==> src/rtl/toysram_32x12_ctl.sv <==
// Port controller for one 32x12 toysram subarray: two pipelined read ports
// with registered one-hot wordlines, and a sequenced write (setup/pulse/hold).
module toysram_32x12_ctl #(
    parameter int unsigned WPULSE  = 1,
    parameter bit          RBL_INV = 1'b0
) (
    input  logic        clk,
    input  logic        rst_n,
    input  logic        r0_req,
    input  logic [4:0]  r0_addr,
    output logic        r0_gnt,
    output logic        r0_vld,
    output logic [11:0] r0_data,
    input  logic        r1_req,
    input  logic [4:0]  r1_addr,
    output logic        r1_gnt,
    output logic        r1_vld,
    output logic [11:0] r1_data,
    input  logic        w_req,
    input  logic [4:0]  w_addr,
    input  logic [11:0] w_data,
    output logic        w_gnt,
    output logic [0:31] RWL0,
    output logic [0:31] RWL1,
    output logic [0:31] WWL,
    output logic [0:11] WBL,
    output logic [0:11] WBLb,
    input  logic [0:11] RBL0,
    input  logic [0:11] RBL1
);
    localparam int unsigned AW = 5;
    localparam int unsigned DW = 12;
    localparam int unsigned NW = 32;
    localparam int unsigned CW = 2;

    typedef enum logic [1:0] {S_IDLE, S_SETUP, S_PULSE, S_HOLD} state_e;

    state_e        state_q, state_d;
    logic [CW-1:0] cnt_q, cnt_d;
    logic [AW-1:0] wa_q, wa_d;
    logic [DW-1:0] wd_q, wd_d;
    logic [NW-1:0] wwl_q, wwl_d;
    logic [DW-1:0] wbl_q, wbl_d, wblb_q, wblb_d;
    logic [NW-1:0] rwl0_q, rwl0_d, rwl1_q, rwl1_d;
    logic          vld0_q, vld0_d, vld1_q, vld1_d;
    logic [DW-1:0] data0_q, data0_d, data1_q, data1_d;
    logic [DW-1:0] rbl0_w, rbl1_w;
    logic          wr_busy, hz0, hz1;

    // Grants are gated by rst_n so they read 0 throughout reset.
    assign wr_busy = (state_q != S_IDLE);
    assign w_gnt   = rst_n & ~wr_busy & w_req;
    assign hz0     = (wr_busy && (r0_addr == wa_q)) || (w_gnt && (r0_addr == w_addr));
    assign hz1     = (wr_busy && (r1_addr == wa_q)) || (w_gnt && (r1_addr == w_addr));
    assign r0_gnt  = rst_n & r0_req & ~hz0;
    assign r1_gnt  = rst_n & r1_req & ~hz1;

    always_ff @(posedge clk or negedge rst_n) begin
        if (!rst_n) begin
            state_q <= S_IDLE;
            cnt_q   <= '0;
            wa_q    <= '0;
            wd_q    <= '0;
            wwl_q   <= '0;
            wbl_q   <= '0;
            wblb_q  <= '0;
            rwl0_q  <= '0;
            rwl1_q  <= '0;
            vld0_q  <= 1'b0;
            vld1_q  <= 1'b0;
            data0_q <= '0;
            data1_q <= '0;
        end else begin
            state_q <= state_d;
            cnt_q   <= cnt_d;
            wa_q    <= wa_d;
            wd_q    <= wd_d;
            wwl_q   <= wwl_d;
            wbl_q   <= wbl_d;
            wblb_q  <= wblb_d;
            rwl0_q  <= rwl0_d;
            rwl1_q  <= rwl1_d;
            vld0_q  <= vld0_d;
            vld1_q  <= vld1_d;
            data0_q <= data0_d;
            data1_q <= data1_d;
        end
    end

    // Write sequencer next state; address/data latched on grant.
    always_comb begin
        state_d = state_q;
        cnt_d   = cnt_q;
        wa_d    = wa_q;
        wd_d    = wd_q;
        unique case (state_q)
            S_IDLE: begin
                if (w_gnt) begin
                    state_d = S_SETUP;
                    wa_d    = w_addr;
                    wd_d    = w_data;
                end
            end
            S_SETUP: begin
                state_d = S_PULSE;
                cnt_d   = '0;
            end
            S_PULSE: begin
                if (cnt_q == CW'(WPULSE - 1)) state_d = S_HOLD;
                else                          cnt_d   = cnt_q + CW'(1);
            end
            S_HOLD:  state_d = S_IDLE;
            default: state_d = S_IDLE;
        endcase
    end

    // Registered outputs derived from the next state, so bitlines only move while WWL is low.
    always_comb begin
        wwl_d  = '0;
        wbl_d  = '0;
        wblb_d = '0;
        if (state_d != S_IDLE) begin
            wbl_d  = wd_d;
            wblb_d = ~wd_d;
        end
        if (state_d == S_PULSE) wwl_d[wa_d] = 1'b1;

        rwl0_d = '0;
        rwl1_d = '0;
        if (r0_gnt) rwl0_d[r0_addr] = 1'b1;
        if (r1_gnt) rwl1_d[r1_addr] = 1'b1;

        vld0_d  = |rwl0_q;
        vld1_d  = |rwl1_q;
        data0_d = data0_q;
        data1_d = data1_q;
        if (vld0_d) data0_d = rbl0_w ^ {DW{RBL_INV}};
        if (vld1_d) data1_d = rbl1_w ^ {DW{RBL_INV}};
    end

    // Array-side buses are ascending; map index-for-index to internal vectors.
    always_comb begin
        for (int i = 0; i < int'(DW); i++) begin
            rbl0_w[i] = RBL0[i];
            rbl1_w[i] = RBL1[i];
            WBL[i]    = wbl_q[i];
            WBLb[i]   = wblb_q[i];
        end
        for (int i = 0; i < int'(NW); i++) begin
            RWL0[i] = rwl0_q[i];
            RWL1[i] = rwl1_q[i];
            WWL[i]  = wwl_q[i];
        end
    end

    assign r0_vld  = vld0_q;
    assign r1_vld  = vld1_q;
    assign r0_data = data0_q;
    assign r1_data = data1_q;

endmodule

==> config.mk <==
export PLATFORM = ihp-sg13g2
export DESIGN_NAME = toysram_32x12_ctl
export DESIGN_NICKNAME = d
export VERILOG_FILES = /design/src/rtl/toysram_32x12_ctl.sv
export SDC_FILE = /design/constraint.sdc
export NUM_CORES = 1
export LEC_CHECK = 0
export BUFFER_PORTS_ARGS = -buffer_cell sg13g2_buf_2
export CAP_MARGIN = 5
export CORE_MARGIN = 24
export CORE_UTILIZATION = 45
export CTS_BUF_LIST = sg13g2_buf_4
export DETAILED_ROUTE_END_ITERATION = 10
export GPL_ROUTABILITY_DRIVEN = 0
export PLACE_DENSITY = 0.68
export SETUP_SLACK_MARGIN = 0.2
export SYNTH_ARGS = -nofsm -noshare
export SYNTH_HDL_FRONTEND = slang
export SYNTH_SLANG_ARGS = --single-unit
==> constraint.sdc <==
create_clock -name clk -period 2.77 [get_ports clk]
set_clock_uncertainty 0.2 [all_clocks]
set_input_delay 0.1385 -clock clk [delete_from_list [all_inputs] [get_ports clk]]
set_output_delay 0.1385 -clock clk [all_outputs]
set_load 0.02 [all_outputs]
-- After elaboration in Yosys (flattened, before gate mapping)
Cells that the tools add are included.
- logic and storage cells: 76
- input port bits: 56
- bits in registers: 167
- bitwise logic cells: 10
- magnitude comparators: 6
- multiplexer cells: 20
- $add $sub $neg: 1
- equal/unequal tests: 9
- reduce and logical (&&, ||, !) cells: 17
- operator list (operator ; number):
    $mux 32 ; 3
    $reduce_or 32->1 ; 2
    $mux 12 ; 4
    $eq 5x5->1 ; 4
    $lt 5x6->1 const B ; 3
    $demux 1 s5 ; 3
    $ge 5x1->1 const B ; 3
    $not 12->12 ; 1
    $mux 5 ; 2
    $pmux 2 s4 ; 1
    $logic_and 1x1->1 ; 7
    $and 1x1->1 ; 6
    $eq 2x2->1 const B ; 3
    $mux 2 ; 3
    $reduce_bool 2->1 ; 3
    $logic_not 2->1 ; 2
    $pmux 2 s2 ; 1
    $mux 1 ; 3
    $not 1->1 ; 3
    $add 2x1->2 const B ; 1
    $eq 2x1->1 const B ; 1
    $logic_or 1x1->1 ; 2
    $ne 2x2->1 const B ; 1
    $reduce_and 2->1 ; 1

-- Longest topological paths before layout
Gate-level depths: netlist of run 1.
- depth after elaboration: 11
- mapped depth: 8
- depth with buffers taken out: 4

-- Worst setup path after synthesis of run 1
OpenSTA, ideal clock, no wires.
- path kind: register to output
- start: reg state_q[1]
- end: out r1_gnt
- cell stages (with the launch flop): 8
- required time: 2.431 ns
- setup slack: 1.352 ns
- arrival: 1.079 ns
- cells stage by stage: dfrbpq_1 -> buf_8 -> nor2_2 -> buf_8 -> nand4_1 -> nor4_2 -> buf_8 -> nor3_2
- cells in the longest elaborated chain, start to end: 8
- ends and longest elaborated chain (what ; line ; text):
    start, declared ; 38 ; state_e state_q, state_d;
    start signal, assigned ; 74 ; state_q <= state_d;
    $reduce_bool 2->1 * ; 51 ; assign wr_busy = (state_q != S_IDLE);
    $not 1->1 ; 52 ; assign w_gnt = rst_n & ~wr_busy & w_req;
    $and 1x1->1 (2 in a row) ; 52 ;
    $logic_and 1x1->1 ; 54 ; assign hz1 = (wr_busy && (r1_addr == wa_q)) || (w_gnt && (r1_addr == w_addr));
    $logic_or 1x1->1 * ; 54 ;
    $not 1->1 * ; 56 ; assign r1_gnt = rst_n & r1_req & ~hz1;
    $and 1x1->1 * ; 56 ;
    end, declared ; 16 ; output logic r1_gnt,
Every way passes the cells marked *; elsewhere a longest branch is shown, timed or not.

-- Worst setup path after layout of run 1
- start: reg state_q[1]
- end: reg rwl1_q[20]
- cells in the longest elaborated chain, start to end: 9
- ends and longest elaborated chain (what ; line ; text):
    $reduce_bool 2->1 * ; 51 ;
    $not 1->1 ; 52 ;
    $and 1x1->1 (2 in a row) ; 52 ;
    $logic_and 1x1->1 ; 54 ;
    $logic_or 1x1->1 * ; 54 ;
    $not 1->1 * ; 56 ;
    $and 1x1->1 * ; 56 ;
    $mux 32 * ; 131 ; if (r1_gnt) rwl1_d[r1_addr] = 1'b1;
    named net rwl1_d[20] ; 44 ; logic [NW-1:0] rwl0_q, rwl0_d, rwl1_q, rwl1_d;
    end signal, assigned ; 82 ; rwl1_q <= rwl1_d;
    end, declared ; 44 ;
The timed path passes the listed nets; every way through them passes the cells marked *.
A chain may end at the register's enable or synchronous reset.

==> results of run 1 <==
==> logic make-up (layout without fill, tap and decap cells) <==
kind of cell              after synthesis  in the layout  share of synthesized area [%]
and+or+nand+nor                       264            264                          22.65
DFF                                   167            167                          61.96
buffers and inverters                  65            404                          5.675
muxes                                  38             38                          5.222
AOI/OAI and AO/OA                      31             31                          2.514
xor gates and xnor gates               18             18                          1.979
==> area by class of cell <==
class                      count  area (um^2)  share of cell area (%)
clock inverter                 7        38.10                  0.2287
sequential                   167         8181                   49.10
clock buffer                  49        711.2                   4.268
multi-input combinational    351         4273                   25.64
timing repair buffer         332         3373                   20.24
inverter                      16        87.09                  0.5226
==> critical path, stage by stage (launching register included) <==
cell and delay, ns:
dfrbpq_1 0.23, buf_1 0.14, nor2_2 0.08, buf_1 0.17
nor3_1 0.36, buf_1 0.25, buf_1 0.26, nor4_2 0.10
dlygate4sd3_1 0.39
==> repair_timing <==
action                                 in CTS  in global routing
endpoints found under the hold margin     168                  0
resized for setup                           0                  0
hold buffers                               65                  0
==> cells in the mapped netlist <==
| cell type | number | share of area [%] |
|---|---|---|
| nor2_2 | 1 | 0.082 |
| xnor2_1 | 10 | 1.1 |
| buf_8 | 14 | 2.5 |
| a22oi_1 | 4 | 0.33 |
| a221oi_1 | 6 | 0.66 |
| nor4_1 | 22 | 1.8 |
| nand2_1 | 46 | 2.5 |
| mux2_1 | 38 | 5.2 |
| xor2_1 | 8 | 0.88 |
| a21oi_1 | 5 | 0.34 |
| nor2_1 | 22 | 1.2 |
| and4_1 | 1 | 0.11 |
| a21oi_2 | 2 | 0.22 |
| nor3_1 | 10 | 0.69 |
| buf_4 | 7 | 0.77 |
| buf_1 | 13 | 0.71 |
| buf_2 | 15 | 1.0 |
| nand3b_1 | 1 | 0.096 |
| nand4_1 | 13 | 1.1 |
| dfrbpq_1 | 167 | 62 |
| inv_1 | 16 | 0.66 |
| or4_1 | 4 | 0.44 |
| nand3_1 | 3 | 0.21 |
| nor2b_1 | 10 | 0.69 |
| and2_2 | 1 | 0.082 |
| nand2b_1 | 8 | 0.55 |
| and2_1 | 51 | 3.5 |
| nor3_2 | 35 | 4.3 |
| and3_1 | 3 | 0.29 |
| o21ai_1 | 14 | 0.96 |
| or2_1 | 5 | 0.34 |
| nor4_2 | 28 | 4.6 |
==> flip-flops by register name (all words and copies together), names as in the netlist <==
name	count
cnt_q	2
r0_data	12
r0_vld	1
r1_data	12
r1_vld	1
rwl0_q	32
rwl1_q	32
state_q	2
wa_q	5
wbl_q	12
wblb_q	12
wd_q	12
wwl_q	32
==> routing by layer <==
layer / GRT usage [%] / vias up / part of all wire [%]
Metal5: 0 / - / 0.075
Metal4: 0.02745 / 6 / 1.3
Metal3: 13.20 / 94 / 45
Metal2: 20.86 / 2671 / 54
Metal1: - / 2823 / -
==> where the power goes <==
group | internal [mW] | switching [mW] | total, mW
sequential | 3.86 | 0.149 | 4.01
clock | 0.654 | 0.585 | 1.24
combinational | 0.551 | 0.754 | 1.31
==> worst paths after layout <==
| kind | to | slack [ns] | cells past startpoint |
|---|---|---|---|
| setup / recovery | rwl1_q[20]$_DFF_PN0_ | 0.46 | 8 |
| max in group asynchronous | wbl_q[7]$_DFF_PN0_ | 0.91 | 8 |
| min in group asynchronous | wwl_q[16]$_DFF_PN0_ | 0.33 | 3 |
| setup reg to reg | rwl1_q[20]$_DFF_PN0_ | 0.46 | 8 |
| hold reg to reg | r0_data[9]$_DFFE_PN0P_ | 0.12 | 1 |
| hold / removal | wwl_q[12]$_DFF_PN0_ | 0.09 | 5 |
==> flow_summary.yaml, run 1 <==
grt:
  grt.overflow.total: 0
  antenna_found_initial: 0
  grt_pass1_vias: 5847
  grt_pass1_wl_mm: 44.99
  grt_max_degree: 17
  grt_usage_pct: 8.321
setup_path:
  critPathArrivalTime_ns: 2.38
  critPathLaunch: "state_q[1]$_DFF_PN0_"
  crit_type: "register to register"
  crit_required_ns: 2.84
  end_kind: "register"
  r2r-start: "state_q[1]$_DFF_PN0_"
  start_kind: "register"
  path_max_fanout: 8
layout:
  fill_cells: 1416
  stdcell_count: 922
  fin_area_um2: 16660
  utilization_pct: 58.63
  final_cell_mix: "206 x buf_2, 167 x dfrbpq_1, 65 x dlygate4sd3_1"
  area_growth_pct: 26.21
  diodes: 0
  final_common_cell: "buf_2"
  drive_gt1_share_pct: 34.92
  nets: 973
drt:
  vias_per_cell: 6.067
  wl_metal4_um: 404
  drtIter0Drc: 321
  routed_wl_mm: 30.57
  drc_errors: 0
  metal3_wirelength_mm: 13.73
  routedWlPerCell_um: 33.15
  drt-pass1-iter-count: 5
  ant_nets: 0
  wl_metal2_mm: 16.40
  vias: 5594
sta:
  drv_fanout: 1
  slew_viol_final: 0
  fin_crit_sh_pct: 83.36
  fmax_ghz: 0.4331
  setup_tns_ns: 0
  period_needed_ns: 2.309
  worstMarginPinSlew_ns: 0.7033
  hold_viol_final: 0
  rsz0062_at_grt: "false"
  hold_slack_ns: 0.09242
  setup_ws_ns: 0.4611
  setup_viol: 0
  relSlewSlack_pct: 71.95
floorplan:
  start_util_pct: 46.46
  io_pins: 205
  dieArea_um2: 48090
  die_h_um: 219.3
  die_w_um: 219.3
  core_um2: 28420
  rows: 44
  n_tap_cell: 0
place:
  detailedPlace.worstSlack_ns: 0.8347
  hpwl_mm: 23.03
  place.port_buffers: 204
  placement.cell_area_um2: 14850
  dp_cells: 801
cts:
  cts_max_level: 5
  cts-root-buf: "buf_4"
  clk-insertion-delay-late_ns: 0.41
  cts-buffers-inserted: 49
  clock_sinks: 167
  cts.clk_slew.worst_paths_ns: 0.04
  clockBufferDepth: 3
  post-cts-setup-buffer-count: 0
  cts_tree: "done"
power:
  p_per_area_nw_per_um2: 393.4
  p_total_mw: 6.556
  ir_drop_mv: 4.620
  p_leak_nw: 859.3
min_path:
  hold_start: "w_req"
  hold_class: "input port to register"
yosys:
  synth_seq_area_share_pct: 61.96
  postSynthCellCount: 583
  syn-mean-instance-area_um2: 22.65
  synth_area_um2: 13200
  synth_seq_cells: 167
  synth_nets: 639
  ys.warnings.count: 1
  ys_types: 32
run:
  drv_cap: 0
status:
  violations: "fanout limit"
  status: "complete, but fails checks"
(Power assumes the default switching activity.)
==> run 2, diff against run 1 <==
--- a/config.mk
+++ b/config.mk
@@ -12,7 +12,7 @@
 export CTS_BUF_LIST = sg13g2_buf_4
 export DETAILED_ROUTE_END_ITERATION = 10
 export GPL_ROUTABILITY_DRIVEN = 0
-export PLACE_DENSITY = 0.68
+export PLACE_DENSITY = 0.71
 export SETUP_SLACK_MARGIN = 0.2
 export SYNTH_ARGS = -nofsm -noshare
 export SYNTH_HDL_FRONTEND = slang
==> constraint.sdc (replaced) <==
create_clock -name clk -period 2 [get_ports clk]
set_clock_uncertainty 0.2 [all_clocks]
set_input_delay 0.1 -clock clk [delete_from_list [all_inputs] [get_ports clk]]
set_output_delay 0.1 -clock clk [all_outputs]
set_load 0.02 [all_outputs]
==> flow_summary.yaml, run 2 (synthesis results as in run 1) <==
floorplan:
  core_um2: 28420
  die_w_um: 219.3
  n_tap_cell: 0
  start_util_pct: 46.46
  io_pins: 205
  die_h_um: 219.3
  rows: 44
  dieArea_um2: 48090
layout:
  final_common_cell: "buf_2"
  diodes: 0
  ff_latch_area_um2: 8183
  multi_input_area_um2: 4275
  nets: 1001
  drive_gt1_share_pct: 34.84
  largest_registers: "rwl0_q (32), rwl1_q (32), wwl_q (32)"
  fill_cells: 1391
  area_growth_pct: 28.73
  final_cell_mix: "208 x buf_2, 166 x dfrbpq_1, 74 x buf_1"
sta:
  rsz0062_at_grt: "true"
  hold_slack_ns: 0.08006
  fmax_ghz: 0.5733
  setup_tns_ns: 0
  setup_viol: 0
  hold_viol_final: 0
  period_needed_ns: 1.744
  slew_viol_final: 0
  worstMarginPinSlew_ns: 0.5292
  relSlewSlack_pct: 78.89
  fin_crit_sh_pct: 87.21
  drv_fanout: 1
grt:
  grt_usage_pct: 8.514
  antenna_found_initial: 0
  grt.overflow.total: 0
  grt_pass1_wl_mm: 46.25
  grt_max_degree: 17
  grt_pass1_vias: 6033
drt:
  drtIter0Drc: 312
  routedWlPerCell_um: 32.85
  ant_nets: 0
  vias_per_cell: 6.013
  drt-pass1-iter-count: 4
  drc_errors: 0
  vias: 5712
  routed_wl_mm: 31.21
setup_path:
  end_kind: "register"
  path_max_fanout: 8
  crit_required_ns: 2.06
  crit_type: "input port to register"
  critPathArrivalTime_ns: 1.80
  start_kind: "input port"
cts:
  cts-root-buf: "buf_4"
  cts.clk_slew.worst_paths_ns: 0.04
  cts_max_level: 5
  clock_sinks: 167
  clockBufferDepth: 3
  clk-insertion-delay-late_ns: 0.38
  cts-buffers-inserted: 49
  cts_tree: "done"
power:
  ir_drop_mv: 5.474
  p_per_area_nw_per_um2: 536.8
  p_leak_nw: 847.0
status:
  status: "complete, but fails checks"
  violations: "fanout limit"
place:
  place.port_buffers: 204
  hpwl_mm: 22.82
run:
  drv_cap: 0
min_path:
  hold_class: "input port to register"
run 2: worst paths after layout:
path / from / to / slack, ns / cells after the start
max in group asynchronous: rst_n / rwl0_q[31]$_DFF_PN0_ / 0.52 / 6
setup reg to reg: rwl1_q[31]$_DFF_PN0_ / r1_data[4]$_DFFE_PN0P_ / 0.33 / 5
hold / removal: RBL0[0] / r0_data[0]$_DFFE_PN0P_ / 0.08 / 3
hold reg to reg: r1_data[6]$_DFFE_PN0P_ / r1_data[6]$_DFFE_PN0P_ / 0.12 / 1
min in group asynchronous: rst_n / rwl1_q[14]$_DFF_PN0_ / 0.13 / 3
setup / recovery: r0_req / rwl0_q[24]$_DFF_PN0_ / 0.26 / 9
run 2: critical path, cell delays in order:
cell and delay (ns):
dlygate4sd3_1 0.34, buf_2 0.07, nand2_1 0.11, dlygate4sd3_1 0.43, nor3_2 0.12, buf_8 0.11
nand2_1 0.06, dlygate4sd3_1 0.40, nor3_2 0.07
run 2: layer usage:
metal / routed length [um] / global-route usage (%) / part of all wire (%)
Metal4: 748 / 0.1373 / 2.4
Metal5: 3 / 0 / 0.0096
Metal2: 16560 / 21.28 / 53
Metal3: 13900 / 13.48 / 45
run 2: per-stage QoR:
| stage | power (mW) | worst slack, ns | area, um^2 | util, % | cells |
|---|---|---|---|---|---|
| floorplan | 6.734 | 0.6144 | 13200 | - | 583 |
| global placement | 7.267 | 0.3587 | 14960 | 52.63 | 812 |
| detailed placement | 7.326 | 0.2633 | 14960 | 52.63 | 812 |
| CTS | 9.097 | 0.2081 | 16910 | 59.49 | 942 |
| global route | 9.472 | 0.1302 | 17000 | 59.81 | 950 |
| finish | 9.124 | 0.2558 | 17000 | 59.81 | 950 |
run 2: what timing repair did:
item	4_1_cts	5_1_grt
setup buffers	1	8
pin swaps	1	3
resized for setup	1	8
cloned	0	0
hold buffers	73	0
endpoints found under the hold margin	163	0
setup endpoints to repair	2	9
run 2: layout make-up:
cell class / instances / area share [%]
multi-input cells: 351 / 25.15
inverters: 16 / 0.5124
clock buffers: 49 / 4.184
flip-flops and latches: 167 / 48.14
repair buffers: 360 / 21.79
clock inverters: 7 / 0.2242
run 2: report_power, final:
| part | total (mW) | switching (mW) | internal (mW) |
|---|---|---|---|
| clock network | 1.71 | 0.804 | 0.905 |
| registers | 5.57 | 0.217 | 5.35 |
| logic | 1.85 | 1.05 | 0.790 |
==> run 3, diff against run 2 <==
--- a/config.mk
+++ b/config.mk
@@ -8,11 +8,11 @@
 export BUFFER_PORTS_ARGS = -buffer_cell sg13g2_buf_2
 export CAP_MARGIN = 5
 export CORE_MARGIN = 24
-export CORE_UTILIZATION = 45
+export CORE_UTILIZATION = 49
 export CTS_BUF_LIST = sg13g2_buf_4
 export DETAILED_ROUTE_END_ITERATION = 10
 export GPL_ROUTABILITY_DRIVEN = 0
-export PLACE_DENSITY = 0.71
+export PLACE_DENSITY = 0.76
 export SETUP_SLACK_MARGIN = 0.2
 export SYNTH_ARGS = -nofsm -noshare
 export SYNTH_HDL_FRONTEND = slang
==> flow_summary.yaml, run 3 (synthesis results as in run 1) <==
status:
  status: "complete, but fails checks"
  violations: "fanout limit"
drt:
  metal3_wirelength_mm: 13.25
  drt-pass1-iter-count: 4
  wl_metal2_mm: 17.60
  vias: 5819
  routed_wl_mm: 31.57
  drtIter0Drc: 349
  drc_errors: 0
  routedWlPerCell_um: 33.26
  vias_per_cell: 6.132
  ant_nets: 0
  wl_metal4_um: 716
floorplan:
  rows: 42
  core_um2: 25990
  io_pins: 205
  n_tap_cell: 0
  dieArea_um2: 45010
  die_w_um: 212.2
  die_h_um: 212.2
  start_util_pct: 50.81
power:
  p_total_mw: 9.183
  power.internal_mw: 7.068
  power.switching_mw: 2.114
  share_clk_of_total_power_pct: 18.7
  p_leak_nw: 705.5
  p_per_area_nw_per_um2: 541.3
  switching_share_pct: 23.02
  combPwrFrac_pct: 20.9
  seqPwrFrac_pct: 60.4
  ir_drop_mv: 18.77
layout:
  area_growth_pct: 28.50
  ff_latch_area_um2: 8188
  largest_registers: "rwl0_q (32), rwl1_q (32), wwl_q (32)"
  drive_gt1_share_pct: 35.83
  utilization_pct: 65.29
  final_cell_mix: "212 x buf_2, 163 x dfrbpq_1, 76 x buf_1"
  multi_input_area_um2: 4297
  diodes: 0
  stdcell_count: 949
  fill_cells: 1154
  final_common_cell: "buf_2"
  nets: 1000
grt:
  antenna_found_initial: 0
  grt_pass1_wl_mm: 46.34
  grt.overflow.total: 0
  grt_usage_pct: 9.157
  grt_max_degree: 17
  grt_pass1_vias: 5946
sta:
  slew_viol_final: 0
  rsz0062_at_grt: "false"
  setup_viol: 0
  drv_fanout: 1
  hold_viol_final: 0
  fin_crit_sh_pct: 86.80
  worstMarginPinSlew_ns: 0.3669
  hold_slack_ns: 0.06155
  relSlewSlack_pct: 85.37
  period_needed_ns: 1.736
  setup_tns_ns: 0
  fmax_ghz: 0.5761
cts:
  cts-buffers-inserted: 49
  cts_max_level: 5
  clock_sinks: 167
  clk-insertion-delay-late_ns: 0.39
  cts-root-buf: "buf_4"
  clockBufferDepth: 3
  cts.clk_slew.worst_paths_ns: 0.04
  cts_tree: "done"
setup_path:
  end_kind: "register"
  critPathLaunch: "r0_req"
  critPathArrivalTime_ns: 1.75
  path_max_fanout: 8
  crit_required_ns: 2.02
  crit_type: "input port to register"
  start_kind: "input port"
  r2r-start: "rwl0_q[28]$_DFF_PN0_"
run:
  drv_cap: 0
min_path:
  hold_class: "input port to register"
  hold_start: "r0_addr[3]"
place:
  place.port_buffers: 204
  dp_cells: 810
  hpwl_mm: 23.14
## run 3: critical path, cell delays in order
cell and delay (ns):
dlygate4sd3_1 0.35, buf_2 0.08, nand2_1 0.12, dlygate4sd3_1 0.43
nor2_1 0.29, nand2_1 0.18, nor4_1 0.20
## run 3: stage by stage
| step | setup WS (ns) | instance area, um^2 |
|---|---|---|
| 2_1_floorplan | 0.6144 | 13200 |
| 3_3_place_gp | 0.2934 | 14940 |
| 3_5_place_dp | 0.2228 | 14940 |
| 4_1_cts | 0.2167 | 16850 |
| 5_1_grt | 0.2009 | 16970 |
| 6_report | 0.2640 | 16970 |
## run 3: final timing paths
path | slack [ns] | depth (start not counted) | to
min in group asynchronous | 0.15 | 3 | wa_q[0]$_DFF_PN0_
worst min-delay path | 0.06 | 3 | rwl0_q[6]$_DFF_PN0_
worst max-delay path | 0.26 | 7 | rwl0_q[9]$_DFF_PN0_
max in group asynchronous | 0.49 | 6 | r1_vld$_DFF_PN0_
worst min register to register | 0.12 | 1 | r1_data[4]$_DFFE_PN0P_
worst max register to register | 0.40 | 6 | r0_data[0]$_DFFE_PN0P_
## run 3: power groups by stage
| stage | clock (mW) | combinational (mW) | sequential, mW |
|---|---|---|---|
| after CTS | 1.73 | 1.83 | 5.55 |
| after detailed placement | 0 | 1.72 | 5.60 |
| after global placement | 0 | 1.68 | 5.58 |
| after floorplan | 0 | 0.973 | 5.76 |
| final | 1.72 | 1.92 | 5.55 |
| after global routing | 1.88 | 2.05 | 5.58 |
## run 3: layer usage
| layer | vias to the layer above | global-route usage, % | part of all wire [%] |
|---|---|---|---|
| Metal1 | 2874 | - | - |
| Metal2 | 2785 | 24.33 | 56 |
| Metal3 | 158 | 13.49 | 42 |
| Metal4 | 2 | 0 | 2.3 |
| Metal5 | - | 0 | 0.013 |
## run 3: cell type report
| class | instances | area share [%] |
|---|---|---|
| flip-flops and latches | 167 | 48.26 |
| clock buffers | 49 | 4.192 |
| repair buffers | 359 | 21.48 |
| multi-input cells | 351 | 25.32 |
| inverters | 16 | 0.5133 |
| clock inverters | 7 | 0.2246 |
## run 3: what timing repair did
action                                 4_1_cts  5_1_grt
gates resized for setup                      7        9
hold buffers                                68        0
pin swaps                                    2        5
setup buffers                                4       11
endpoints found under the hold margin      169        0
setup endpoints to repair                    3       16
